### config.mk
export PLATFORM = ihp-sg13g2
export DESIGN_NAME = fb_stage_ctrl_flat
export DESIGN_NICKNAME = d
export VERILOG_FILES = /design/src/rtl/fb_stage_if.sv /design/src/rtl/fb_stage_ctrl.sv /design/src/flat_wrapper.sv
export SDC_FILE = /design/constraint.sdc
export NUM_CORES = 1
export LEC_CHECK = 0
export BUFFER_PORTS_ARGS = -buffer_cell sg13g2_buf_2
export CAP_MARGIN = 20
export CORE_ASPECT_RATIO = 1.1
export CORE_MARGIN = 18
export CORE_UTILIZATION = 55
export DETAILED_ROUTE_END_ITERATION = 16
export PLACE_DENSITY = 0.8
export SYNTH_ARGS = -nofsm -noshare
export SYNTH_HDL_FRONTEND = slang
export SYNTH_SLANG_ARGS = --single-unit
### constraint.sdc
create_clock -name clk -period 3.8 [get_ports clk]
set_clock_uncertainty 0.15 [all_clocks]
set_input_delay 0 -clock clk [delete_from_list [all_inputs] [get_ports clk]]
set_output_delay 0 -clock clk [all_outputs]
set_load 0.01 [all_outputs]
### src/rtl/fb_stage_if.sv
// Control bundle between the filter-bank stage sequencer and the datapath/BRAM side.
// The master drives all addresses, enables and status. The slave drives start.
interface fb_stage_if #(
  parameter int ADDR_W = 12
);
  logic              start;
  logic              busy;
  logic              done;
  logic [ADDR_W-1:0] addra;
  logic [ADDR_W-1:0] addrb;
  logic              rd_en;
  logic              switch;
  logic [ADDR_W-1:0] wb_addr;
  logic              wb_we;
  logic [ADDR_W-1:0] m2_address;
  logic              m2_we;
  logic [2:0]        stage;

  modport master (
    input  start,
    output busy, done, addra, addrb, rd_en, switch,
    output wb_addr, wb_we, m2_address, m2_we, stage
  );

  modport slave (
    output start,
    input  busy, done, addra, addrb, rd_en, switch,
    input  wb_addr, wb_we, m2_address, m2_we, stage
  );
endinterface

### src/rtl/fb_stage_ctrl.sv
// Wavelet filter-bank sequencer: one read pair per RUN cycle; writes follow LAT cycles later.
// There is no backpressure. Each stage drains for LAT cycles before the ping-pong bank flips.
module fb_stage_ctrl #(
  parameter int ADDR_W = 12,
  parameter int LOG_N  = 10,
  parameter int STAGES = 4,
  parameter int LAT    = 3
) (
  input  logic     clk,
  input  logic     rst,
  fb_stage_if.master bus
);
  typedef enum logic [1:0] {IDLE, RUN, DRAIN} state_t;

  localparam logic [ADDR_W-1:0] ONE = ADDR_W'(1);

  state_t            state_q, state_d;
  logic              busy_q, busy_d;
  logic              done_q, done_d;
  logic              rd_en_q, rd_en_d;
  logic              switch_q, switch_d;
  logic [2:0]        stage_q, stage_d;
  logic [3:0]        drain_q, drain_d;
  logic [ADDR_W-1:0] k_q, k_d;
  logic [ADDR_W-1:0] addra_q, addra_d;
  logic [ADDR_W-1:0] addrb_q, addrb_d;

  logic              pipe_vld_q [LAT];
  logic              pipe_vld_d [LAT];
  logic [ADDR_W-1:0] pipe_k_q   [LAT];
  logic [ADDR_W-1:0] pipe_k_d   [LAT];
  logic [ADDR_W-1:0] pipe_m2_q  [LAT];
  logic [ADDR_W-1:0] pipe_m2_d  [LAT];

  logic [ADDR_W-1:0] pairs;
  logic [ADDR_W-1:0] k_last;

  // P_s = N >> (s+1); the stage limit keeps this at 2 or more.
  assign pairs  = ONE << (LOG_N - 1 - int'(stage_q));
  assign k_last = pairs - ONE;

  always_comb begin
    state_d  = state_q;
    busy_d   = busy_q;
    done_d   = 1'b0;
    rd_en_d  = rd_en_q;
    switch_d = switch_q;
    stage_d  = stage_q;
    drain_d  = drain_q;
    k_d      = k_q;
    addra_d  = addra_q;
    addrb_d  = addrb_q;
    case (state_q)
      IDLE: begin
        if (bus.start) begin
          state_d = RUN;
          busy_d  = 1'b1;
          rd_en_d = 1'b1;
          stage_d = 3'd0;
          k_d     = '0;
          addra_d = '0;
          addrb_d = ONE;
        end
      end
      RUN: begin
        if (k_q == k_last) begin
          state_d = DRAIN;
          rd_en_d = 1'b0;
          drain_d = 4'(LAT);
          k_d     = '0;
          addra_d = '0;
          addrb_d = '0;
        end else begin
          k_d     = k_q + ONE;
          addra_d = {k_d[ADDR_W-2:0], 1'b0};
          addrb_d = {k_d[ADDR_W-2:0], 1'b1};
        end
      end
      DRAIN: begin
        if (drain_q == 4'd1) begin
          switch_d = ~switch_q;
          if (stage_q == 3'(STAGES - 1)) begin
            state_d = IDLE;
            busy_d  = 1'b0;
            done_d  = 1'b1;
            stage_d = 3'd0;
          end else begin
            state_d = RUN;
            stage_d = stage_q + 3'd1;
            rd_en_d = 1'b1;
            addra_d = '0;
            addrb_d = ONE;
          end
        end else begin
          drain_d = drain_q - 4'd1;
        end
      end
      default: state_d = IDLE;
    endcase
  end

  // Idle slots carry zero addresses so the write outputs rest at 0.
  always_comb begin
    pipe_vld_d[0] = rd_en_q;
    pipe_k_d[0]   = rd_en_q ? k_q : '0;
    pipe_m2_d[0]  = rd_en_q ? (pairs + k_q) : '0;
    for (int i = 1; i < LAT; i++) begin
      pipe_vld_d[i] = pipe_vld_q[i-1];
      pipe_k_d[i]   = pipe_k_q[i-1];
      pipe_m2_d[i]  = pipe_m2_q[i-1];
    end
  end

  always_ff @(posedge clk or posedge rst) begin
    if (rst) begin
      state_q  <= IDLE;
      busy_q   <= 1'b0;
      done_q   <= 1'b0;
      rd_en_q  <= 1'b0;
      switch_q <= 1'b0;
      stage_q  <= 3'd0;
      drain_q  <= 4'd0;
      k_q      <= '0;
      addra_q  <= '0;
      addrb_q  <= '0;
      for (int i = 0; i < LAT; i++) begin
        pipe_vld_q[i] <= 1'b0;
        pipe_k_q[i]   <= '0;
        pipe_m2_q[i]  <= '0;
      end
    end else begin
      state_q  <= state_d;
      busy_q   <= busy_d;
      done_q   <= done_d;
      rd_en_q  <= rd_en_d;
      switch_q <= switch_d;
      stage_q  <= stage_d;
      drain_q  <= drain_d;
      k_q      <= k_d;
      addra_q  <= addra_d;
      addrb_q  <= addrb_d;
      for (int i = 0; i < LAT; i++) begin
        pipe_vld_q[i] <= pipe_vld_d[i];
        pipe_k_q[i]   <= pipe_k_d[i];
        pipe_m2_q[i]  <= pipe_m2_d[i];
      end
    end
  end

  assign bus.busy       = busy_q;
  assign bus.done       = done_q;
  assign bus.rd_en      = rd_en_q;
  assign bus.switch     = switch_q;
  assign bus.stage      = stage_q;
  assign bus.addra      = addra_q;
  assign bus.addrb      = addrb_q;
  assign bus.wb_we      = pipe_vld_q[LAT-1];
  assign bus.m2_we      = pipe_vld_q[LAT-1];
  assign bus.wb_addr    = pipe_k_q[LAT-1];
  assign bus.m2_address = pipe_m2_q[LAT-1];
endmodule

### src/flat_wrapper.sv
// flat-port wrapper written by rule: the top's interface ports become plain ports
module fb_stage_ctrl_flat 
#(
  parameter int ADDR_W = 12,
  parameter int LOG_N  = 10,
  parameter int STAGES = 4,
  parameter int LAT    = 3
)
  (clk, rst, bus_start, bus_busy, bus_done, bus_addra, bus_addrb, bus_rd_en, bus_switch, bus_wb_addr, bus_wb_we, bus_m2_address, bus_m2_we, bus_stage);
  fb_stage_if #(.ADDR_W(ADDR_W)) bus_i ();
  input  logic clk;
  input  logic rst;
  input wire logic [$bits(bus_i.start)-1:0] bus_start;
  output wire logic [$bits(bus_i.busy)-1:0] bus_busy;
  output wire logic [$bits(bus_i.done)-1:0] bus_done;
  output wire logic [$bits(bus_i.addra)-1:0] bus_addra;
  output wire logic [$bits(bus_i.addrb)-1:0] bus_addrb;
  output wire logic [$bits(bus_i.rd_en)-1:0] bus_rd_en;
  output wire logic [$bits(bus_i.switch)-1:0] bus_switch;
  output wire logic [$bits(bus_i.wb_addr)-1:0] bus_wb_addr;
  output wire logic [$bits(bus_i.wb_we)-1:0] bus_wb_we;
  output wire logic [$bits(bus_i.m2_address)-1:0] bus_m2_address;
  output wire logic [$bits(bus_i.m2_we)-1:0] bus_m2_we;
  output wire logic [$bits(bus_i.stage)-1:0] bus_stage;
  assign bus_i.start = bus_start;
  assign bus_busy = bus_i.busy;
  assign bus_done = bus_i.done;
  assign bus_addra = bus_i.addra;
  assign bus_addrb = bus_i.addrb;
  assign bus_rd_en = bus_i.rd_en;
  assign bus_switch = bus_i.switch;
  assign bus_wb_addr = bus_i.wb_addr;
  assign bus_wb_we = bus_i.wb_we;
  assign bus_m2_address = bus_i.m2_address;
  assign bus_m2_we = bus_i.m2_we;
  assign bus_stage = bus_i.stage;
  fb_stage_ctrl #(.ADDR_W(ADDR_W), .LOG_N(LOG_N), .STAGES(STAGES), .LAT(LAT)) u_core (.clk(clk), .rst(rst), .bus(bus_i));
endmodule
Word level (Yosys, flattened, before mapping)
Cells that the tools add are included.

Add/sub/neg operators: 6. Multipliers: 0. Div/mod/pow operators: 0. Order comparisons: 0. Eq/ne operators: 11. Shift-type cells: 1. Mux-type cells: 37. Bitwise operators: 1. Reduce and logical (&&, ||, !) cells: 13.

Operators with widths (number): $mux 12 (11); $pmux 12 s3 (2); $shl 1x32->12 const A (1); $pmux 12 s2 (1); $add 12x1->12 const B (1); $add 12x12->12 (1); $eq 12x12->1 (1); $sub 12x1->12 const B (1); $mux 1 (10); $mux 3 (3); $reduce_and 3->1 (3); $mux 4 (2); $pmux 4 s2 (1); $reduce_and 4->1 (2); $mux 2 (3); $ne 2x1->1 const B (3); $ne 2x2->1 const B (3); $pmux 2 s3 (1); $pmux 3 s2 (1); $reduce_bool 2->1 (3); $reduce_and 5->1 (1); $sub 4x3->5 const A (1); $eq 4x1->1 const B (1); $reduce_and 2->1 (2); 10 further kinds (10).

Register bits after elaboration: 124. Latch bits: 0. RAM bits: 0. Memory bits (read-only): 0. Input port bits: 3. Memories kept: 0.

Longest topological paths before layout
Gate-level depths: netlist (run 1).

Depth in word-level cells: 6. Mapped depth: 8. Mapped depth without buffers: 6.

Least setup slack after synthesis (run 1)
No wires, ideal clock.

Kind: reg-to-reg. From: reg u_core.stage_q[1] (netlist: u_core.bus.stage[1]). To: reg u_core.pipe_m2_q, in the netlist u_core.pipe_m2_d[23]. Arrival time: 1163 ps. Required time: 3532 ps. Path slack: 2369 ps. Stages on the path, launching flop included: 8. Buffers on the path: 2. Clock period less this slack: 1431 ps. Cell sequence: dfrbpq_1 -> buf_16 -> buf_16 -> nor2b_2 -> nand4_1 -> a221oi_1 -> o21ai_1 -> mux2_1.

RTL lines: start, declared (RTL line fb_stage_ctrl.sv:22) `logic [2:0] stage_q, stage_d;`; start signal, assigned (RTL line fb_stage_ctrl.sv:137) `stage_q <= stage_d;`; end signal, assigned by index (RTL line fb_stage_ctrl.sv:145) `pipe_m2_q[i] <= pipe_m2_d[i];`; end, declared (RTL line fb_stage_ctrl.sv:32) `logic [ADDR_W-1:0] pipe_m2_q [LAT];`.

Worst setup path in the final report (run 1)
From: reg u_core.stage_q[1] (netlist: u_core.bus.stage[1]). To: reg u_core.addrb_q[8] (netlist: u_core.bus.addrb[8]).

Longest elaborated chain between the ends: 6.

Ends and longest elaborated chain: $sub 4x3->5 (RTL line fb_stage_ctrl.sv:39) `assign pairs = ONE << (LOG_N - 1 - int'(stage_q));`; $shl 1x32->12 (RTL line fb_stage_ctrl.sv:39); $sub 12x1->12 (RTL line fb_stage_ctrl.sv:40) `assign k_last = pairs - ONE;`; $eq 12x12->1 (RTL line fb_stage_ctrl.sv:66) `if (k_q == k_last) begin`; $mux 12 (RTL line fb_stage_ctrl.sv:66); $pmux 12 s3 (RTL line fb_stage_ctrl.sv:53) `case (state_q)`; end signal, assigned (RTL line fb_stage_ctrl.sv:141) `addrb_q <= addrb_d;`; end, declared (RTL line fb_stage_ctrl.sv:26) `logic [ADDR_W-1:0] addrb_q, addrb_d;`.

Parallel ways exist; a longest one is shown, timed or not. A chain may end at the register's enable or synchronous reset.

==> qor.yml, run 1 <==
startpoint_type: "flip-flop"
crit_family: "simple AND/OR/NAND/NOR gates"
drive_above_1_share_pct: 18.5
post_cts_resized: 0
numCtsBuffers: 17
wl_mm: 11.0
grt_first_pass_wirelength_mm: 17.9
diodes: 0
antenna_found_initial: 0
reg2reg_slack_ns: 1.94
dpl.hpwl_mm: 8.22
initial_core_util_pct: 57.0
cts_tree: "built"
worstHoldPathType: "flip-flop to flip-flop"
status: "finished, violations left"
path_class: "flip-flop to flip-flop"
num_vias: 2756
powerDensity_mw_per_mm2: 371
worst_ir_drop_vdd_mv: 4.87
layout.cells.non_filler: 455
worst_slew_pin_slew_ns: 0.385
maxSlewViolCount: 0
max_freq_mhz: 539
nWellTaps: 0
die_w_um: 149
crit_chain: "buf_1 -> nand2_1 -> xnor2_1 -> a21oi_1 -> nor4_2 -> nand2b_2 -> buf_1 -> buf_1 -> o21ai_1"
fin_nets: 454
grt_max_degree: 17
synth_cell_types: 36
drt_iter0_drc: 165
drv_fanout: 1
max_cap_violations: 0
finalWorstSetupSlack_ns: 1.94
grt_pass1_vias: 2815
rsz0062_at_grt: "false"
clkLatencyLatePin_ns: 0.34
syn-num-nets: 369
final_cell_area_mm2: 0.00862
synth_most_common_cell: "dfrbpq_1"
finalSetupTns_ns: 0
violations: "max-fanout violations"
drt_first_pass_iters: 4
grt.total_usage_pct: 6.59
critPathMaxFanout: 8
worst_ep_required_time_ns: 3.86
yosys_most_used_dff: "dfrbpq_1"
cts_max_level: 4
synth_area_leaders: "dfrbpq_1 (67%), o21ai_1 (4.7%), xnor2_1 (3.5%), nand2_1 (3.1%), nor2_1 (2.7%)"
synthCells: 366
pre_cts_ws_ns: 2.00
placed_area_mm2: 0.00816
synth_top_area_share_pct: 66.8
final_hold_viol_count: 0
core_mm2: 0.0136
path_clk_slew_ns: 0.04
area_growth_pct: 10.8
setup_viol: 0
overflow: 0
cp_common_cell: "buf_1"
cts.sinks: 106
crit_slowest_cell: "dfrbpq_1"
path_buf_inv: 3
synth_top_area_cell: "dfrbpq_1"
cts_setup_buffers: 0
portBuffers: 58
crit_path_end_kind: "flip-flop"
cp.arrival_ns: 1.92
viasPerCell: 6.06
synth_commonest_cells: "dfrbpq_1 (106), o21ai_1 (40), nand2_1 (33)"
p_leak_nw: 370
ys.warnings.count: 1
die_area_mm2: 0.0240
post-place-cells: 430
seq_area_frac_synth_pct: 66.8
place.gp.congestion: 0.548
fin_crit_ns: 1.86
cts_root_buf: "buf_4"
cpPeakStageDelay_ns: 0.23
ys_seq_elements: 106
pin_count: 60
synthesis.area_mm2: 0.00777
die-height_um: 161
row_count: 32
max_slew_margin_pct: 84.6
drcViolationCount: 0
min_period_over_period_pct: 48.9
avgSynthCellArea_um2: 21.2
ant_nets: 0
cts_max_path_buffers: 2
wl_per_cell_um: 24.1
==> cell usage in the layout, fill, tap and decap left out, types with 13 or more instances in the layout <==
| master | Yosys | final |
|---|---|---|
| dfrbpq_1 | 106 | 106 |
| buf_8 | 6 | 16 |
| a21oi_1 | 13 | 13 |
| buf_2 | 2 | 58 |
| xnor2_1 | 19 | 19 |
| nor2_1 | 29 | 29 |
| inv_1 | 14 | 20 |
| o21ai_1 | 40 | 40 |
| buf_1 | 20 | 37 |
| nand2_1 | 33 | 33 |
==> state kept, by name (all words and copies together), names as in the netlist <==
name	cells
u_core.bus.switch	1
u_core.bus.rd_en	1
u_core.bus.addra	1
u_core.pipe_m2_d	20
u_core.pipe_vld_d	2
u_core.k_q	12
u_core.drain_q	4
u_core.pipe_k_d	24
u_core.bus.addrb	11
u_core.bus.stage	3
u_core.bus.m2_address	10
u_core.bus.m2_we	1
u_core.bus.wb_addr	12
u_core.bus.done	1
u_core.state_q	2
u_core.bus.busy	1
==> timing repair <==
action | 4_1_cts | 5_1_grt
endpoints found under the hold margin | 15 | 0
hold buffers | 2 | 0
endpoints found under the setup margin | 0 | 0
==> layer usage <==
layer / share of wire (%) / global-route usage [%] / vias up / wire length [um]
Metal1: - / - / 1456 / -
Metal2: 56 / 17.2 / 1218 / 6160
Metal3: 40 / 9.52 / 82 / 4340
Metal4: 4.4 / 0.471 / 0 / 486
Metal5: 0 / 0 / - / 0
==> final cells by class <==
cell class,instances,area (um2)
tie cells,1,7.26
inverters,16,90.7
clock inverters,6,32.7
flip-flops and latches,106,5190
multi-input cells,212,2070
clock buffers,17,392
fillers,650,5030
repair buffers,97,827
==> per-stage QoR <==
stage          total power [W]  util [%]  hold slack [ns]
2_1_floorplan          0.00246         -        -0.000559
3_3_place_gp           0.00263      59.8           0.0337
3_5_place_dp           0.00265      59.8           0.0342
4_1_cts                0.00322      63.2           0.0392
5_1_grt                0.00334      63.2           0.0420
6_report               0.00320      63.2           0.0411
==> final timing paths <==
path	start	to	depth (start not counted)
max	u_core.bus.stage[1]$_DFFE_PP0P_	u_core.bus.addrb[8]$_DFFE_PP0P_	9
min	u_core.pipe_k_d[23]$_DFF_PP0_	u_core.pipe_k_d[11]$_DFF_PP0_	0
max reg2reg	u_core.bus.stage[1]$_DFFE_PP0P_	u_core.bus.addrb[8]$_DFFE_PP0P_	9
min reg2reg	u_core.pipe_k_d[23]$_DFF_PP0_	u_core.pipe_k_d[11]$_DFF_PP0_	0
max in group asynchronous	rst	u_core.pipe_k_d[8]$_DFF_PP0_	7
min in group asynchronous	rst	u_core.pipe_k_d[3]$_DFF_PP0_	3
==> cell families after synthesis <==
kind of cell    count (synthesis)  share of synthesized area (%)
simple gates                  121                           13.5
flops                         106                           66.8
compound gates                 65                           8.19
buf+inv                        47                           6.44
xor+xnor                       24                           4.48
mux                             2                          0.467
other cells                     1                         0.0934
==> power by group <==
part | switching, W | total, W | internal, W
clock network | 0.000248 | 0.000571 | 0.000322
registers | 0.000108 | 0.00213 | 0.00203
logic | 0.000264 | 0.000490 | 0.000226
(Power assumes the default switching activity.)
==> run 2: changes to the inputs <==
ABC_AREA = 1   (was default)
clock period = 1.9 ns   (was 3.8 ns; I/O delays follow)
==> run 2 against run 1 <==
The run still ends with max-fanout violations unresolved; fmax rose by 8.7%; sequential power increased by 37%; count of clock-buffer cells in the layout unchanged; sequential cell count unchanged; via count shrank 3.1%; non-clock buffer count is 12 lower; power rose by 28%; combinational power decreased by 92%; setup slack got worse by 1.8 ns; die area fell by 3.0%; largest power group unchanged; highest routed layer is now Metal5.
==> qor.yml, run 2 <==
internal_power_w: 0.00358  # was 0.00257 W
synth_top_area_share_pct: 69.6  # was 66.8%
cts_root_buf: "buf_4"  # unchanged
ys_seq_elements: 106  # unchanged
post_cts_resized: 0  # unchanged
critPathMaxFanout: 7  # was 8
sw_frac_of_total_pct: 12.7  # was 19.4%
die-height_um: 158  # was 161 um
violations: "max-fanout violations"  # unchanged
cts.sinks: 106  # unchanged
largest_reg_flops: 24  # unchanged
finalSetupTns_ns: 0  # unchanged
worstHoldPathType: "flip-flop to flip-flop"  # unchanged
viasPerCell: 5.62  # was 6.06
powerDensity_mw_per_mm2: 484  # was 371 mW/mm2
grt.total_usage_pct: 6.56  # was 6.59%
worst_ep_required_time_ns: 1.96  # was 3.86 ns
worst_ir_drop_vdd_mv: 11.3  # was 4.87 mV
drt_first_pass_iters: 4  # unchanged
min_period_over_period_pct: 89.9  # was 48.9%
max_freq_mhz: 585  # was 539 MHz
clkLatencyLatePin_ns: 0.33  # was 0.34 ns
synthCells: 387  # was 366
synth_commonest_cells: "dfrbpq_1 (106), nand2_1 (67), inv_1 (56)"  # was dfrbpq_1 (106), o21ai_1 (40), nand2_1 (33)
wl_per_cell_um: 22.1  # was 24.1 um
antenna_found_initial: 0  # unchanged
cts_setup_buffers: 0  # unchanged
synth_most_common_cell: "dfrbpq_1"  # unchanged
drt_iter0_drc: 200  # was 165
pre_cts_ws_ns: 0.229  # was 2.00 ns
p_leak_nw: 355  # was 370 nW
pwr-share-seq_pct: 71.3  # was 66.8%
maxSlewViolCount: 0  # unchanged
avgSynthCellArea_um2: 19.3  # was 21.2 um2
synth_top_area_cell: "dfrbpq_1"  # unchanged
place.gp.congestion: 0.474  # was 0.548
layout.area.seq_mm2: 0.00519  # unchanged
drv_fanout: 1  # unchanged
area_growth_pct: 13.3  # was 10.8%
initial_core_util_pct: 55.9  # was 57.0%
synthesis.area_mm2: 0.00747  # was 0.00777 mm2
crit_path_end_kind: "flip-flop"  # unchanged
syn-num-nets: 390  # was 369
grt_pass1_vias: 2612  # was 2,815
cp_common_cell: "nand2_1"  # was buf_1
die_w_um: 147  # was 149 um
multi_input_area_mm2: 0.00175  # was 0.00207 mm2
max_cap_violations: 0  # unchanged
overflow: 0  # unchanged
cts_max_path_buffers: 2  # unchanged
portBuffers: 58  # unchanged
synth_area_leaders: "dfrbpq_1 (70%), nand2_1 (6.5%), o21ai_1 (4.4%), inv_1 (4.1%), nand3_1 (2.3%)"  # was dfrbpq_1 (67%), o21ai_1 (4.7%), xnor2_1 (3.5%), nand2_1 (3.1%), nor2_1 (2.7%)
nWellTaps: 0  # unchanged
rsz0062_at_grt: "false"  # unchanged
final_hold_viol_count: 0  # unchanged
fin_crit_ns: 1.71  # was 1.86 ns
ys.warnings.count: 1  # unchanged
dpl.hpwl_mm: 8.13  # was 8.22 mm
layout_commonest_cell: "dfrbpq_1"  # unchanged
cts_max_level: 4  # unchanged
grt_first_pass_wirelength_mm: 16.9  # was 17.9 mm
crit_slowest_cell: "dfrbpq_1"  # unchanged
crit_chain: "buf_1 -> nand2_2 -> a21oi_2 -> nand2_1 -> o21ai_1 -> nand2_1 -> nand2_1 -> nand3_1 -> nand2_1 -> nand2_2 -> nand2_1 -> nand2_1 -> a21oi_1"  # was buf_1 -> nand2_1 -> xnor2_1 -> a21oi_1 -> nor4_2 -> nand2b_2 -> buf_1 -> buf_1 -> o21ai_1
core_mm2: 0.0134  # was 0.0136 mm2
switchingPower_w: 0.000520  # was 0.000621 W
ant_nets: 0  # unchanged
cts_tree: "built"  # unchanged
path_clk_slew_ns: 0.04  # about the same
drcViolationCount: 0  # unchanged
worst_slew_pin_slew_ns: 0.260  # was 0.385 ns
finalWorstSetupSlack_ns: 0.191  # was 1.94 ns
seq_area_frac_synth_pct: 69.6  # was 66.8%
startpoint_type: "flip-flop"  # unchanged
grt_max_degree: 17  # unchanged
cp.arrival_ns: 1.77  # was 1.92 ns
synth_cell_types: 27  # was 36
die_area_mm2: 0.0233  # was 0.0240 mm2
path_class: "flip-flop to flip-flop"  # unchanged
fin_nets: 474  # was 454
status: "finished, violations left"  # unchanged
final_cell_mix: "dfrbpq_1 (106), nand2_1 (67), inv_1 (61), buf_2 (60), o21ai_1 (36)"  # was dfrbpq_1 (106), buf_2 (58), o21ai_1 (40), buf_1 (37), nand2_1 (33)
diodes: 0  # unchanged
num_vias: 2671  # was 2,756
cpPeakStageDelay_ns: 0.24  # was 0.23 ns
numCtsBuffers: 17  # unchanged
pin_count: 60  # unchanged
max_slew_margin_pct: 89.6  # was 84.6%
yosys_most_used_dff: "dfrbpq_1"  # unchanged
p_comb_share_pct: 1.0  # was 15.3%
drive_above_1_share_pct: 21.1  # was 18.5%
nFillCells: 658  # was 650
wl_mm: 10.5  # was 11.0 mm
row_count: 32  # unchanged
setup_viol: 0  # unchanged
pwr-share-clk_pct: 27.7  # was 17.9%
-- run 2: layer usage --
| layer | vias up | track usage, % | wire, um |
|---|---|---|---|
| Metal4 | 4 | 0.247 | 402 |
| Metal2 | 1133 | 19.0 | 6080 |
| Metal5 | - | 0 | 33 |
| Metal1 | 1451 | - | - |
| Metal3 | 83 | 8.54 | 3980 |
-- run 2: power groups by stage --
stage               clock network (W)  logic [W]  registers (W)
floorplan                           0  0.0000217        0.00296
global placement                    0  0.0000364        0.00295
detailed placement                  0  0.0000380        0.00295
CTS                           0.00117  0.0000409        0.00292
global route                  0.00124  0.0000453        0.00292
finish                        0.00113  0.0000398        0.00292
-- run 2: layout make-up --
cell class | count | share of cell area, %
clock buffers | 17 | 4.63
clock inverters | 6 | 0.386
inverters | 60 | 4.01
multi-input cells | 200 | 20.7
flip-flops and latches | 106 | 61.4
tie cells | 1 | 0.0858
repair buffers | 85 | 8.79
-- run 2: timing repair --
| item | CTS | global route |
|---|---|---|
| setup endpoints to repair | 0 | 0 |
| hold endpoints to repair | 33 | 0 |
| hold buffers | 2 | 0 |
-- run 2: worst paths after layout --
check	start	endpoint	slack (ns)	cells after the start
min in group asynchronous	rst	u_core.bus.m2_address[11]$_DFF_PP0_	0.28	4
worst max register to register	u_core.bus.stage[1]$_DFFE_PP0P_	u_core.pipe_m2_d[23]$_DFF_PP0_	0.19	13
worst max-delay path	u_core.bus.stage[1]$_DFFE_PP0P_	u_core.pipe_m2_d[23]$_DFF_PP0_	0.19	13
max in group asynchronous	rst	u_core.drain_q[0]$_DFFE_PP0P_	0.83	6
worst min-delay path	u_core.pipe_k_d[14]$_DFF_PP0_	u_core.pipe_k_d[2]$_DFF_PP0_	0.04	0
worst min register to register	u_core.pipe_k_d[14]$_DFF_PP0_	u_core.pipe_k_d[2]$_DFF_PP0_	0.04	0
-- run 2: stage by stage --
step                      hold WS [ns]  cells  util (%)  instance area [um2]  power (W)
final                           0.0405    475      63.3                 8460    0.00410
after detailed placement        0.0342    450      59.9                 8000    0.00299
after global routing            0.0419    475      63.3                 8460    0.00421
after global placement          0.0339    450      59.9                 8000    0.00299
after CTS                       0.0385    475      63.3                 8460    0.00413
after floorplan                -0.0344    387         -                 7470    0.00298
-- run 2: cell families (layout without fill, tap and decap cells) --
kind of cell | count (synthesis) | after routing | share of synthesized area, %
flops | 106 | 106 | 69.6
compound gates | 51 | 51 | 6.46
xor+xnor | 8 | 8 | 1.56
other cells | 1 | 1 | 0.0972
simple gates | 141 | 141 | 15.4
buf+inv | 80 | 168 | 6.90
-- run 2: critical path, delay by kind of cell, from the launching register on --
family,cells,cell delay [ns]
compound gates,3,0.30
flops,1,0.24
simple gates,9,0.69
buf+inv,1,0.19
